**src/rtl/image_stream_pkg.sv**
```systemverilog
// Shared types and helpers for the image stream framer.
package image_stream_pkg;

  localparam int UF_W   = 16;
  localparam int MAP_W  = 1024;
  localparam int MAP_AW = 10;

  typedef enum logic [2:0] {
    IDLE = 3'd0,
    NFP  = 3'd1,
    NFW  = 3'd2,
    GAP  = 3'd3,
    ROW  = 3'd4,
    FIN  = 3'd5
  } state_e;

  // Reorders lane_n lanes of dwidth bits; bits above lane_n*dwidth come back zero.
  function automatic logic [MAP_W-1:0] lane_map(input logic [MAP_W-1:0] data,
                                                input logic             reverse,
                                                input int               lane_n,
                                                input int               dwidth);
    logic [MAP_W-1:0] res;
    int               src;
    res = '0;
    for (int b = 0; b < MAP_W; b++) begin
      if (b < lane_n * dwidth) begin
        if (reverse) begin
          src = (lane_n - 1 - (b / dwidth)) * dwidth + (b % dwidth);
        end else begin
          src = b;
        end
        res[MAP_AW'(b)] = data[MAP_AW'(src)];
      end else begin
        res[MAP_AW'(b)] = 1'b0;
      end
    end
    return res;
  endfunction

endpackage

```
**src/rtl/stream_beat_counter.sv**
```systemverilog
// Row and beat position tracker for the framer, with first/last flags.
module stream_beat_counter #(
  parameter int CNT_W = 16
) (
  input  logic             sys_clk,
  input  logic             sys_rst_n,
  input  logic             clr,
  input  logic             adv,
  input  logic [CNT_W-1:0] row_size,
  input  logic [CNT_W-1:0] beats_per_row,
  output logic             first_beat,
  output logic             last_beat,
  output logic             last_row
);

  logic [CNT_W-1:0] beat_cnt_r;
  logic [CNT_W-1:0] row_cnt_r;

  // Beat counter wraps at end of row; the wrap advances the row counter.
  always_ff @(posedge sys_clk or negedge sys_rst_n) begin
    if (!sys_rst_n) begin
      beat_cnt_r <= '0;
      row_cnt_r  <= '0;
    end else if (clr) begin
      beat_cnt_r <= '0;
      row_cnt_r  <= '0;
    end else if (adv && last_beat) begin
      beat_cnt_r <= '0;
      row_cnt_r  <= row_cnt_r + CNT_W'(1);
    end else if (adv) begin
      beat_cnt_r <= beat_cnt_r + CNT_W'(1);
    end else begin
      beat_cnt_r <= beat_cnt_r;
      row_cnt_r  <= row_cnt_r;
    end
  end

  assign first_beat = (beat_cnt_r == '0);
  assign last_beat  = (beat_cnt_r == beats_per_row - CNT_W'(1));
  assign last_row   = (row_cnt_r == row_size - CNT_W'(1));

endmodule

```
**src/rtl/image_stream_framer.sv**
```systemverilog
// Frame source: pulls multi-lane beats upstream and re-emits them as a
// row-structured stream with frame/row markers and inter-row gaps.
module image_stream_framer
  import image_stream_pkg::*;
#(
  parameter int DWIDTH        = 10,
  parameter int LANE_N        = 8,
  parameter int CNT_W         = 16,
  parameter int GAP_W         = 8,
  parameter int NF_GAP        = 4,
  parameter int REVERSE_LANES = 1
) (
  input  logic                     sys_clk,
  input  logic                     sys_rst_n,
  input  logic                     start,
  input  logic                     abort,
  input  logic [CNT_W-1:0]         rowSize,
  input  logic [CNT_W-1:0]         pixPerSlot,
  input  logic [GAP_W-1:0]         rowGap,
  input  logic [LANE_N*DWIDTH-1:0] s_data,
  input  logic                     s_vld,
  output logic                     s_rdy,
  output logic                     new_frame,
  output logic [LANE_N*DWIDTH-1:0] data_out,
  output logic                     data_vld,
  output logic                     sol,
  output logic                     eol,
  output logic                     eof,
  output logic                     busy,
  output logic                     frame_done,
  output logic [UF_W-1:0]          underflow_cnt
);

  localparam int BEAT_W = LANE_N * DWIDTH;
  localparam int NFW_W  = (NF_GAP > 0) ? $clog2(NF_GAP + 1) : 1;
  localparam int WAIT_W = (NFW_W > GAP_W) ? NFW_W : GAP_W;

  state_e              state_r, next_state_s;
  logic [CNT_W-1:0]    rows_r, beats_r;
  logic [GAP_W-1:0]    gap_r;
  logic [WAIT_W-1:0]   wait_cnt_r, wait_tgt_s;
  logic                wait_last_s, start_ok_s, empty_s, xfer_s, row_end_s;
  logic                first_beat_s, last_beat_s, last_row_s;
  logic                new_frame_r, busy_r, frame_done_r, data_vld_r, sol_r, eol_r, eof_r;
  logic                new_frame_d_s, busy_d_s, frame_done_d_s, data_vld_d_s, sol_d_s, eol_d_s, eof_d_s;
  logic [BEAT_W-1:0]   data_r, data_d_s;
  logic [UF_W-1:0]     uf_r, uf_d_s;

  assign start_ok_s = (state_r == IDLE) && start;
  assign empty_s    = (rowSize == '0) || (pixPerSlot == '0);
  assign s_rdy      = (state_r == ROW);
  assign xfer_s     = (state_r == ROW) && s_vld && !abort;
  assign row_end_s  = xfer_s && last_beat_s;

  stream_beat_counter #(.CNT_W(CNT_W)) u_cnt (
    .sys_clk       (sys_clk),
    .sys_rst_n     (sys_rst_n),
    .clr           (start_ok_s || abort),
    .adv           (xfer_s),
    .row_size      (rows_r),
    .beats_per_row (beats_r),
    .first_beat    (first_beat_s),
    .last_beat     (last_beat_s),
    .last_row      (last_row_s)
  );

  // Configuration is captured only when a start is accepted.
  always_ff @(posedge sys_clk or negedge sys_rst_n) begin
    if (!sys_rst_n) begin
      rows_r  <= '0;
      beats_r <= '0;
      gap_r   <= '0;
    end else if (start_ok_s) begin
      rows_r  <= rowSize;
      beats_r <= pixPerSlot;
      gap_r   <= rowGap;
    end else begin
      rows_r  <= rows_r;
      beats_r <= beats_r;
      gap_r   <= gap_r;
    end
  end

  // Shared wait timer for the post-frame-pulse pause and the row gaps.
  always_comb begin
    case (state_r)
      NFW:     wait_tgt_s = WAIT_W'(NF_GAP);
      GAP:     wait_tgt_s = WAIT_W'(gap_r);
      default: wait_tgt_s = '0;
    endcase
  end

  assign wait_last_s = (wait_cnt_r == wait_tgt_s - WAIT_W'(1));

  // Wait counter runs only in the timed states and restarts between them.
  always_ff @(posedge sys_clk or negedge sys_rst_n) begin
    if (!sys_rst_n) begin
      wait_cnt_r <= '0;
    end else if (((state_r == NFW) || (state_r == GAP)) && !wait_last_s) begin
      wait_cnt_r <= wait_cnt_r + WAIT_W'(1);
    end else begin
      wait_cnt_r <= '0;
    end
  end

  // State register.
  always_ff @(posedge sys_clk or negedge sys_rst_n) begin
    if (!sys_rst_n) begin
      state_r <= IDLE;
    end else begin
      state_r <= next_state_s;
    end
  end

  // Next-state logic; abort overrides everything outside IDLE.
  always_comb begin
    next_state_s = state_r;
    case (state_r)
      IDLE: begin
        if (start) next_state_s = empty_s ? FIN : NFP;
        else       next_state_s = IDLE;
      end
      NFP: begin
        if (abort)              next_state_s = IDLE;
        else if (NF_GAP != 0)   next_state_s = NFW;
        else if (gap_r != '0)   next_state_s = GAP;
        else                    next_state_s = ROW;
      end
      NFW: begin
        if (abort)              next_state_s = IDLE;
        else if (!wait_last_s)  next_state_s = NFW;
        else if (gap_r != '0)   next_state_s = GAP;
        else                    next_state_s = ROW;
      end
      GAP: begin
        if (abort)              next_state_s = IDLE;
        else if (wait_last_s)   next_state_s = ROW;
        else                    next_state_s = GAP;
      end
      ROW: begin
        if (abort)              next_state_s = IDLE;
        else if (!row_end_s)    next_state_s = ROW;
        else if (last_row_s)    next_state_s = FIN;
        else if (gap_r != '0)   next_state_s = GAP;
        else                    next_state_s = ROW;
      end
      FIN:     next_state_s = IDLE;
      default: next_state_s = IDLE;
    endcase
  end

  // Next values of the registered outputs.
  always_comb begin
    new_frame_d_s  = (next_state_s == NFP);
    busy_d_s       = (next_state_s == NFP) || (next_state_s == NFW) ||
                     (next_state_s == GAP) || (next_state_s == ROW);
    frame_done_d_s = (state_r == FIN) && !abort;
    data_vld_d_s   = xfer_s;
    sol_d_s        = xfer_s && first_beat_s;
    eol_d_s        = row_end_s;
    eof_d_s        = row_end_s && last_row_s;
    if (xfer_s) begin
      data_d_s = BEAT_W'(lane_map(MAP_W'(s_data), REVERSE_LANES != 0, LANE_N, DWIDTH));
    end else begin
      data_d_s = data_r;
    end
    if (start_ok_s) begin
      uf_d_s = '0;
    end else if ((state_r == ROW) && !s_vld && (uf_r != {UF_W{1'b1}})) begin
      uf_d_s = uf_r + UF_W'(1);
    end else begin
      uf_d_s = uf_r;
    end
  end

  // Output registers.
  always_ff @(posedge sys_clk or negedge sys_rst_n) begin
    if (!sys_rst_n) begin
      new_frame_r  <= 1'b0;
      busy_r       <= 1'b0;
      frame_done_r <= 1'b0;
      data_vld_r   <= 1'b0;
      sol_r        <= 1'b0;
      eol_r        <= 1'b0;
      eof_r        <= 1'b0;
      data_r       <= '0;
      uf_r         <= '0;
    end else begin
      new_frame_r  <= new_frame_d_s;
      busy_r       <= busy_d_s;
      frame_done_r <= frame_done_d_s;
      data_vld_r   <= data_vld_d_s;
      sol_r        <= sol_d_s;
      eol_r        <= eol_d_s;
      eof_r        <= eof_d_s;
      data_r       <= data_d_s;
      uf_r         <= uf_d_s;
    end
  end

  assign new_frame     = new_frame_r;
  assign busy          = busy_r;
  assign frame_done    = frame_done_r;
  assign data_vld      = data_vld_r;
  assign sol           = sol_r;
  assign eol           = eol_r;
  assign eof           = eof_r;
  assign data_out      = data_r;
  assign underflow_cnt = uf_r;

endmodule

```
**config.mk**
```make
export PLATFORM = ihp-sg13g2
export DESIGN_NAME = image_stream_framer
export DESIGN_NICKNAME = d
export VERILOG_FILES = /design/src/rtl/image_stream_pkg.sv /design/src/rtl/stream_beat_counter.sv /design/src/rtl/image_stream_framer.sv
export SDC_FILE = /design/constraint.sdc
export NUM_CORES = 1
export LEC_CHECK = 0
export BUFFER_PORTS_ARGS = -buffer_cell sg13g2_buf_2
export CAP_MARGIN = 20
export CORE_ASPECT_RATIO = 0.8
export CORE_MARGIN = 20
export CORE_UTILIZATION = 59
export DETAILED_ROUTE_END_ITERATION = 12
export PLACE_DENSITY_LB_ADDON = 0.1
export RECOVER_POWER = 50
export SYNTH_ARGS = -nofsm -noshare
export SYNTH_HDL_FRONTEND = slang
export SYNTH_SLANG_ARGS = --single-unit
```
**constraint.sdc**
```tcl
create_clock -name sys_clk -period 3.5 [get_ports sys_clk]
set_input_delay 0.35 -clock sys_clk [delete_from_list [all_inputs] [get_ports sys_clk]]
set_output_delay 0.35 -clock sys_clk [all_outputs]
set_load 0.01 [all_outputs]
```
==> results.yml, run 1 <==
placed_design:
  gp_congestion: 0.536
  hpwl_microns: 27100
  port_buffers: 228
timing:
  finalSetupViolCount: 0
  relSlewSlack: 0.801
  slew_viol_final: 0
  max_freq_mhz: 444
  fin_crit_ns: 2.25
  whs_ns: 0.146
  rsz0062_at_grt: "false"
  finalCritPeriodShare: 0.643
  drv_fanout: 1
  finalHoldViolCount: 0
  fin_worst_skew_ns: 0.0125
  tightest_slew_ns: 0.498
  fin_setup_tns_ns: 0
critical_path:
  crit_buf_inv: 3
  setup.worst_path.end_class: "flip-flop"
  cpPeakStageDelay_ns: 0.28
  worst_path_max_delay_cell: "nor4_1"
  cp_cell_sequence: "nor4_1 -> buf_1 -> nand3_1 -> mux2_1 -> or4_1 -> nor4_1 -> and2_1 -> buf_1 -> buf_1 -> o21ai_1 -> nand3_1 -> nand3b_1"
  path_delay_family: "simple AND/OR/NAND/NOR gates"
  crit_arrival_ns: 2.49
  path_class: "flip-flop to flip-flop"
  cp-start-kind: "flip-flop"
  cpMostUsedCell: "buf_1"
  required_ns: 3.74
  path_max_fanout: 8
routing:
  drt_iter0_drc: 372
  postRouteAntennaNets: 0
  wl_per_cell_microns: 30.2
  vias: 7061
  totalWireLength_microns: 34700
  dr.pass1.iters: 4
  routed_via_density: 6.13
  drc_errors: 0
finish:
  nets: 1273
  diodes: 0
  nFillCells: 1203
  layout-drive-gt1-share: 0.181
  multi_input_area_sq_mm: 0.00705
  seqCellArea_sq_mm: 0.00911
  syn2layout_area_growth_pct: 19.9
clock_tree:
  clockBufferDepth: 3
  worstSkewPairLatency_ns: 0.37
  cts_resized: 0
  root_buffer: "buf_8"
  cts_hold_buf: 0
  postCtsSetupBuffers: 0
  cts_sinks: 186
  path_clk_slew_ns: 0.03
  cts_tree: "built"
  htreeDepth: 5
  numCtsBuffers: 49
run:
  max_cap_viol_count: 0
yosys:
  synth-seq-cells: 186
  avgSynthCellArea_sq_um: 19.6
  yosys_warnings: 1
  ys_seq_area_frac: 0.539
  synthDistinctLibCells: 36
  syn-num-nets: 989
  synth_area_sq_mm: 0.0169
  synth_cells: 864
floorplan:
  initial_core_util: 0.608
  coreArea_sq_mm: 0.0278
  design.die.area_sq_mm: 0.0439
  ioPinCount: 229
  dieHeight_microns: 191
  die_w_microns: 229
  num_tap_cells: 0
  num_rows: 39
power_and_ir_drop:
  vdd_drop_max_mv: 3.79
  powerDensity_mw_per_mm2: 279
  power.leakage_uw: 0.611
hold_path:
  min-delay-path-class: "input pin to flip-flop"
run_status:
  outcome: "complete, but fails checks"
  violations: "max-fanout violations"
global_routing:
  grt_overflow: 0
  grt_first_pass_wirelength_microns: 52900
  grt_usage: 0.104
  grt_max_degree: 17
  antenna_found_initial: 0
  grt_pass1_vias: 7399
-- worst min-delay path, cell delays in order --
cell,delay [ns]
buf_2,0.06
nand2_1,0.03
o21ai_1,0.04
-- metal layers --
| metal | wire [microns] | vias to the layer above | track usage |
|---|---|---|---|
| Metal2 | 18200 | 3260 | 0.252 |
| Metal4 | 487 | 0 | 0 |
| Metal3 | 16100 | 73 | 0.173 |
| Metal1 | - | 3728 | - |
| Metal5 | 0 | - | 0 |
-- worst paths after layout --
path / from / endpoint / slack, ns / cells past startpoint
setup / recovery: beats_r[0]$_DFFE_PN0P_ / busy$_DFF_PN0_ / 1.25 / 12
hold / removal: rowGap[5] / gap_r[5]$_DFFE_PN0P_ / 0.15 / 3
setup reg to reg: beats_r[0]$_DFFE_PN0P_ / busy$_DFF_PN0_ / 1.25 / 12
hold reg to reg: u_cnt.beat_cnt_r[4]$_DFFE_PN0P_ / u_cnt.beat_cnt_r[4]$_DFFE_PN0P_ / 0.30 / 2
max in group asynchronous: sys_rst_n / data_out[58]$_DFFE_PN0P_ / 2.21 / 5
min in group asynchronous: sys_rst_n / wait_cnt_r[5]$_DFF_PN0_ / 0.28 / 1
-- synthesized netlist by cell type --
library cell / number / area share
nand4_1: 17 / 0.011
a221oi_1: 3 / 0.0026
xor2_1: 32 / 0.027
mux2_1: 123 / 0.13
nor4_1: 25 / 0.016
xnor2_1: 37 / 0.032
and3_1: 3 / 0.0023
nor2b_1: 23 / 0.012
buf_2: 10 / 0.0054
nand2_2: 1 / 0.00064
a21oi_1: 34 / 0.018
mux4_1: 1 / 0.0023
dfrbpq_1: 186 / 0.54
nor2_1: 65 / 0.028
nand3b_1: 8 / 0.0060
o21ai_1: 33 / 0.018
or3_1: 6 / 0.0045
buf_8: 5 / 0.0070
nor3_1: 25 / 0.013
nor4_2: 8 / 0.010
nor3_2: 2 / 0.0019
buf_4: 4 / 0.0034
nand2b_2: 1 / 0.00086
or4_1: 3 / 0.0026
nand2_1: 45 / 0.019
and4_1: 14 / 0.012
inv_1: 28 / 0.0090
or2_1: 3 / 0.0016
inv_2: 1 / 0.00043
nor2_2: 1 / 0.00064
a22oi_1: 10 / 0.0064
nand2b_1: 13 / 0.0070
a21o_1: 5 / 0.0038
nand3_1: 29 / 0.016
buf_1: 44 / 0.019
and2_1: 16 / 0.0086
-- final cells by class --
type,instances,area share
clock buffer,49,0.0742
clock inverter,6,0.00161
inverter,29,0.00788
multi-input combinational,586,0.348
sequential,186,0.450
timing repair buffer,296,0.119
-- placed cells by master, fill, tap and decap left out, types with 5 or more instances in the layout --
cell / n
nand2b_1: 13
o21ai_1: 33
nand3_1: 29
nand2_1: 45
a22oi_1: 10
inv_1: 34
nand3b_1: 8
and4_1: 14
and2_1: 16
buf_8: 33
nand4_1: 17
nor2b_1: 23
a21oi_1: 34
dfrbpq_1: 186
a21o_1: 5
buf_2: 145
mux2_1: 123
nor4_1: 25
nor2_1: 65
or3_1: 6
buf_16: 16
nor4_2: 8
xor2_1: 32
buf_1: 151
xnor2_1: 37
nor3_1: 25
-- metrics by stage --
stage | total power, uW | area, sq um | setup slack, ns | cells | utilization
2_1_floorplan | 3500 | 16900 | 1.73 | 864 | -
3_3_place_gp | 3630 | 18900 | 1.29 | 1097 | 0.679
3_5_place_dp | 3650 | 18900 | 1.16 | 1097 | 0.679
4_1_cts | 5660 | 20400 | 1.24 | 1152 | 0.734
5_1_grt | 5820 | 20300 | 1.07 | 1152 | 0.729
6_report | 5650 | 20300 | 1.25 | 1152 | 0.729
-- power by group --
group / internal (uW) / switching (uW) / total [uW]
Clock: 1360 / 656 / 2020
Combinational: 241 / 233 / 474
Sequential: 3050 / 106 / 3160
-- sequential cells by signal, summed over array words and instances, names as in the netlist, 8 cells and up --
| register | cells |
|---|---|
| data_out | 80 |
| beats_r | 16 |
| rows_r | 16 |
| u_cnt.beat_cnt_r | 16 |
| u_cnt.row_cnt_r | 16 |
| underflow_cnt | 16 |
| gap_r | 8 |
| wait_cnt_r | 8 |
-- kinds of logic (layout without fill, tap and decap cells) --
group / count (synthesis) / in the layout / synth area share
buf+inv: 92 / 380 / 0.0441
mux: 124 / 124 / 0.134
simple gates: 308 / 308 / 0.175
xor+xnor: 69 / 69 / 0.0593
compound gates: 85 / 85 / 0.0487
flops: 186 / 186 / 0.539
Power figures use the tool's default switching activity.
==> run 2: changes to the inputs <==
--- a/config.mk
+++ b/config.mk
@@ -5,11 +5,12 @@
 export SDC_FILE = /design/constraint.sdc
 export NUM_CORES = 1
 export LEC_CHECK = 0
+export ABC_AREA = 1
 export BUFFER_PORTS_ARGS = -buffer_cell sg13g2_buf_2
 export CAP_MARGIN = 20
 export CORE_ASPECT_RATIO = 0.8
 export CORE_MARGIN = 20
-export CORE_UTILIZATION = 59
+export CORE_UTILIZATION = 55
 export DETAILED_ROUTE_END_ITERATION = 12
 export PLACE_DENSITY_LB_ADDON = 0.1
 export RECOVER_POWER = 50
==> constraint.sdc (replaced) <==
create_clock -name sys_clk -period 2.15 [get_ports sys_clk]
set_input_delay 0.215 -clock sys_clk [delete_from_list [all_inputs] [get_ports sys_clk]]
set_output_delay 0.215 -clock sys_clk [all_outputs]
set_load 0.01 [all_outputs]
==> run 2 against run 1 <==
Compared with the run above:
- the run still ends with max-fanout violations unresolved
- global-route usage shrank 0.59 points
- synthesized area decreased by 2.6%
- utilization is 1.8 points lower
- flip-flop and latch count did not move
==> results.yml, run 2 <==
critical_path:
  cp-start-kind: "flip-flop"
  setup.worst_path.end_class: "flip-flop"
  cpPeakStageDelay_ns: 0.18
  path_max_fanout: 7
  required_ns: 2.40
  path_class: "flip-flop to flip-flop"
  crit_arrival_ns: 2.37
  cp_cell_sequence: "nor2_2 -> nand3_1 -> nor3_2 -> nand3_1 -> nor3_2 -> nand3_1 -> buf_4 -> nor2_2 -> buf_2 -> nand2_2 -> a21oi_2 -> nand2_1 -> nand2_1 -> nand3_1 -> buf_8 -> buf_2 -> nor4_2 -> and2_1 -> nor3_1"
  rr_worst_depth: 19
  worst_path_max_delay_cell: "dfrbpq_1"
  cpMostUsedCell: "nand3_1"
timing:
  finalCritPeriodShare: 0.982
  setup_slack_ns: 0.0383
  finalHoldViolCount: 0
  tightest_slew_ns: 0.312
  fin_worst_skew_ns: 0.00560
  whs_ns: 0.0304
  slew_viol_final: 0
  fin_crit_ns: 2.11
  drv_fanout: 1
  relSlewSlack: 0.876
  rsz0062_at_grt: "true"
  finalSetupViolCount: 0
  max_freq_mhz: 474
yosys:
  synth_cells: 952
  synthTopCellsByCount: "186 x dfrbpq_1, 137 x nand2_1, 119 x nor2_1, 106 x inv_1, 91 x mux2_1"
  synth_area_sq_mm: 0.0165
  synth_top_cell_area_share: 0.554
  avgSynthCellArea_sq_um: 17.3
  yosysMostFrequentCell: "dfrbpq_1"
  syn-num-nets: 1077
  synthDistinctLibCells: 30
  synth_area_leader_cell: "dfrbpq_1"
  synth_ff_type: "dfrbpq_1"
  synth-seq-cells: 186
  yosys_warnings: 1
  ys_seq_area_frac: 0.554
  synth.area.top_cells: "dfrbpq_1 55%, mux2_1 10%, nand2_1 6.0%, nor2_1 5.2%, inv_1 3.5%"
routing:
  routed_via_density: 5.61
  totalWireLength_microns: 34100
  postRouteAntennaNets: 0
  wl_metal2_microns: 18200
  wl_per_cell_microns: 26.1
  dr_wl_metal4_microns: 406
  drc_errors: 0
  dr.pass1.iters: 4
  drt_iter0_drc: 227
  wl_metal3_microns: 15500
  vias: 7350
placed_design:
  hpwl_microns: 27600
  pre_cts_ws_ns: -0.0218
  gp_congestion: 0.594
  port_buffers: 228
  place_inst: 1232
  place_area_sq_mm: 0.0189
finish:
  layout_common_cells: "206 x buf_2, 184 x dfrbpq_1, 127 x nand2_1"
  diodes: 0
  layout-drive-gt1-share: 0.244
  nets: 1430
  syn2layout_area_growth_pct: 26.0
  largest_register_ffs: 80
  final_common_cell: "buf_2"
  fin_cells: 1309
  design_area_sq_mm: 0.0207
floorplan:
  design.die.area_sq_mm: 0.0455
  ioPinCount: 229
  die_w_microns: 233
  num_tap_cells: 0
  num_rows: 40
  dieHeight_microns: 195
  coreArea_sq_mm: 0.0292
  initial_core_util: 0.564
clock_tree:
  htreeDepth: 5
  clockBufferDepth: 3
  cts_tree: "built"
  path_clk_slew_ns: 0.03
  cts_sinks: 186
  worstSkewPairLatency_ns: 0.37
  numCtsBuffers: 49
  root_buffer: "buf_8"
power_and_ir_drop:
  power_uw: 10300
  power.leakage_uw: 0.669
  vdd_drop_max_mv: 11.1
  powerDensity_mw_per_mm2: 499
global_routing:
  grt_pass1_vias: 7854
  grt_max_degree: 17
  grt_overflow: 0
  grt_first_pass_wirelength_microns: 52200
  grt_usage: 0.0981
  antenna_found_initial: 0
run:
  max_cap_viol_count: 0
run_status:
  outcome: "complete, but fails checks"
  violations: "max-fanout violations"
hold_path:
  min_path_cells: 3
  min-delay-path-class: "input pin to flip-flop"
[run 2: changes by cell type after synthesis, moves of 21 or more]
| cell | change |
|---|---|
| buf_1 | -21 |
| inv_1 | +78 |
| nand2_1 | +92 |
| nor2_1 | +54 |
| xor2_1 | -23 |
| mux2_1 | -32 |
[run 2: kinds of logic after synthesis]
kind of cell,Yosys count,synth area share
muxes,91,0.100
DFF,186,0.554
xor gates and xnor gates,45,0.0397
AOI/OAI and AO/OA,84,0.0472
buffers and inverters,135,0.0515
and+or+nand+nor,411,0.208
[run 2: metal layers]
layer	share of wire	vias up	global-route usage
Metal5	0	-	0
Metal4	0.012	0	0.000950
Metal3	0.45	78	0.165
Metal2	0.53	3279	0.234
Metal1	-	3993	-
[run 2: worst max-delay path, delay by kind of cell, from the launching register on]
kind | cells | cell delay (ns)
buf+inv | 4 | 0.40
flops | 1 | 0.18
compound gates | 1 | 0.07
simple gates | 14 | 1.34
[run 2: path summary, 6_finish.rpt]
kind | startpoint | endpoint | slack [ns]
max in group asynchronous | sys_rst_n | u_cnt.row_cnt_r[5]$_DFFE_PN0P_ | 1.17
hold reg to reg | u_cnt.row_cnt_r[5]$_DFFE_PN0P_ | u_cnt.row_cnt_r[5]$_DFFE_PN0P_ | 0.29
hold / removal | rowSize[10] | rows_r[10]$_DFFE_PN0P_ | 0.03
min in group asynchronous | sys_rst_n | data_out[73]$_DFFE_PN0P_ | 0.17
setup / recovery | beats_r[1]$_DFFE_PN0P_ | u_cnt.row_cnt_r[8]$_DFFE_PN0P_ | 0.04
setup reg to reg | beats_r[1]$_DFFE_PN0P_ | u_cnt.row_cnt_r[8]$_DFFE_PN0P_ | 0.04
[run 2: report_power, final]
| group | switching [uW] | internal [uW] |
|---|---|---|
| Combinational | 862 | 668 |
| Sequential | 216 | 5340 |
| Clock | 1040 | 2210 |
[run 2: what timing repair did]
item / 4_1_cts / 5_1_grt
endpoints found under the hold margin: 1 / 0
pin swaps: 4 / 21
setup endpoints to repair: 14 / 45
gates cloned: 0 / 0
setup buffers: 4 / 18
hold buffers: 1 / 0
resized for setup: 2 / 54
[run 2: layout make-up]
| class | instances | area (sq um) |
|---|---|---|
| clock inverters | 6 | 32.7 |
| clock buffers | 49 | 1500 |
| fillers | 1369 | 8430 |
| repair buffers | 331 | 2860 |
| flip-flops and latches | 186 | 9120 |
| multi-input cells | 631 | 6650 |
| inverters | 106 | 582 |
[run 2: metrics by stage]
step           TNS [ns]  utilization
2_1_floorplan         0            -
3_3_place_gp          0        0.647
3_5_place_dp    -0.0646        0.647
4_1_cts               0        0.701
5_1_grt           -3.42        0.711
6_report              0        0.711
==> run 3: changes to the inputs <==
--- a/config.mk
+++ b/config.mk
@@ -12,6 +12,7 @@
 export CORE_MARGIN = 20
 export CORE_UTILIZATION = 55
 export DETAILED_ROUTE_END_ITERATION = 12
+export MAX_ROUTING_LAYER = Metal4
 export PLACE_DENSITY_LB_ADDON = 0.1
 export RECOVER_POWER = 50
 export SYNTH_ARGS = -nofsm -noshare
==> run 3 against run 2 <==
Compared with the run above:
- the run still ends with max-fanout violations unresolved
- clock power is essentially flat
- via count is 0.46% lower
- flip-flop and latch count unchanged
- cell area about the same
- sequential power barely moved
- wire length fell by 0.20%
- clock skew rose by 0.0010 ns
- register-to-register slack about the same
- combinational power about the same
- critical path type unchanged
- largest power group unchanged
==> results.yml, run 3 (synthesis gave the netlist of run 2 again) <==
routing:
  wl_metal3_microns: 15500
  dr.pass1.iters: 4
  postRouteAntennaNets: 0
  dr_wl_metal4_microns: 539
  drc_errors: 0
  wl_per_cell_microns: 26.0
  routed_via_density: 5.58
  wl_metal2_microns: 18100
  drt_iter0_drc: 227
  totalWireLength_microns: 34100
  vias: 7316
  top_layer: "Metal4"
critical_path:
  cp_cell_sequence: "nor2_2 -> nand3_1 -> nor3_2 -> nand3_1 -> nor3_2 -> nand3_1 -> buf_4 -> nor2_2 -> buf_2 -> nand2_2 -> a21oi_2 -> nand2_1 -> nand2_1 -> nand3_1 -> buf_8 -> buf_2 -> nor4_2 -> and2_1 -> nor3_1"
  path_max_fanout: 7
  setup.worst_path.end_class: "flip-flop"
  reg2reg_from: "beats_r[1]$_DFFE_PN0P_"
  cpPeakStageDelay_ns: 0.18
  crit_arrival_ns: 2.37
  worst_path_max_delay_cell: "dfrbpq_1"
  reg2reg_slack_ns: 0.04
  path_class: "flip-flop to flip-flop"
  rr_worst_depth: 19
  r2r_end: "u_cnt.row_cnt_r[8]$_DFFE_PN0P_"
  required_ns: 2.40
  cpMostUsedCell: "nand3_1"
  cp-start-kind: "flip-flop"
timing:
  fin_setup_tns_ns: 0
  fin_crit_ns: 2.11
  slew_viol_final: 0
  drv_fanout: 1
  finalHoldViolCount: 0
  finalCritPeriodShare: 0.982
  fin_worst_skew_ns: 0.00664
  relSlewSlack: 0.864
  rsz0062_at_grt: "true"
  max_freq_mhz: 474
  tightest_slew_ns: 0.340
  finalSetupViolCount: 0
floorplan:
  design.die.area_sq_mm: 0.0455
  initial_core_util: 0.564
  dieHeight_microns: 195
  num_tap_cells: 0
  die_w_microns: 233
  coreArea_sq_mm: 0.0292
  ioPinCount: 229
  num_rows: 40
global_routing:
  antenna_found_initial: 0
  grt_max_degree: 17
  grt_pass1_vias: 7925
  grt_first_pass_wirelength_microns: 52300
  grt_usage: 0.136
  grt_overflow: 0
finish:
  layout_common_cells: "203 x buf_2, 184 x dfrbpq_1, 128 x nand2_1"
  syn2layout_area_growth_pct: 26.1
  seqCellArea_sq_mm: 0.00912
  fin_cells: 1311
  diodes: 0
  nets: 1432
  multi_input_area_sq_mm: 0.00666
  largest_register_ffs: 80
  post-route-util: 0.712
  nFillCells: 1371
  final_common_cell: "buf_2"
  layout-drive-gt1-share: 0.242
placed_design:
  hpwl_microns: 27600
  port_buffers: 228
  gp_congestion: 0.746
  place_inst: 1232
clock_tree:
  numCtsBuffers: 49
  clockBufferDepth: 3
  root_buffer: "buf_8"
  htreeDepth: 5
  cts_tree: "built"
  path_clk_slew_ns: 0.03
  cts_sinks: 186
  worstSkewPairLatency_ns: 0.37
power_and_ir_drop:
  power.leakage_uw: 0.667
  vdd_drop_max_mv: 11.2
  powerDensity_mw_per_mm2: 498
hold_path:
  whs_endpoint: "beats_r[14]$_DFFE_PN0P_"
  min-delay-path-class: "input pin to flip-flop"
  min_path_cells: 3
  hp-start: "pixPerSlot[14]"
run_status:
  violations: "max-fanout violations"
  outcome: "complete, but fails checks"
run:
  max_cap_viol_count: 0
## run 3: area by class of cell
class | instances | share of cell area
flip-flops and latches | 186 | 0.439
multi-input cells | 631 | 0.321
repair buffers | 333 | 0.138
clock buffers | 49 | 0.0725
inverters | 106 | 0.0281
clock inverters | 6 | 0.00157
## run 3: stage by stage
stage | total power, uW | hold slack (ns) | setup slack [ns] | cell area (sq um)
after floorplan | 6570 | 0.262 | 0.103 | 16500
after global placement | 7050 | 0.275 | 0.0997 | 18900
after detailed placement | 7080 | 0.278 | -0.0218 | 18900
after CTS | 10400 | 0.00303 | 0.0115 | 20500
after global routing | 10800 | 0.00113 | -0.175 | 20800
final | 10300 | 0.0314 | 0.0383 | 20800
## run 3: worst max-delay path by stage
| stage | startpoint | end | slack, ns | depth (start not counted) |
|---|---|---|---|---|
| global placement | beats_r[1]$_DFFE_PN0P_ | u_cnt.beat_cnt_r[14]$_DFFE_PN0P_ | 0.1 | 17 |
| finish | beats_r[1]$_DFFE_PN0P_ | u_cnt.row_cnt_r[8]$_DFFE_PN0P_ | 0.04 | 19 |
| floorplan | beats_r[1]$_DFFE_PN0P_ | new_frame$_DFF_PN0_ | 0.10 | 19 |
| CTS | beats_r[1]$_DFFE_PN0P_ | u_cnt.beat_cnt_r[9]$_DFFE_PN0P_ | 0.01 | 17 |
| global route | beats_r[1]$_DFFE_PN0P_ | u_cnt.beat_cnt_r[9]$_DFFE_PN0P_ | -0.18 | 19 |
| detailed placement | beats_r[1]$_DFFE_PN0P_ | u_cnt.beat_cnt_r[11]$_DFFE_PN0P_ | -0.02 | 17 |
## run 3: power by group
| group | total, uW | internal [uW] | switching, uW |
|---|---|---|---|
| clock | 3260 | 2210 | 1040 |
| sequential | 5550 | 5340 | 216 |
| combinational | 1530 | 667 | 860 |
| total | 10300 | 8220 | 2120 |
## run 3: critical path: cells and delay by family, from the launching register on
family                 cells  cell delay (ns)
and+or+nand+nor           14             1.34
DFF                        1             0.18
AOI/OAI and AO/OA          1             0.08
buffers and inverters      4             0.40
## run 3: timing repair
item | CTS | global route
cloned | 0 | 0
setup buffers | 4 | 19
resized for setup | 2 | 52
hold endpoints to repair | 1 | 0
endpoints found under the setup margin | 14 | 45
pin swaps | 4 | 19
hold buffers | 1 | 0
## run 3: per-layer routing
layer	vias to the layer above	global-route usage
Metal5	-	-
Metal4	0	0.000950
Metal3	90	0.165
Metal2	3230	0.234
Metal1	3996	-
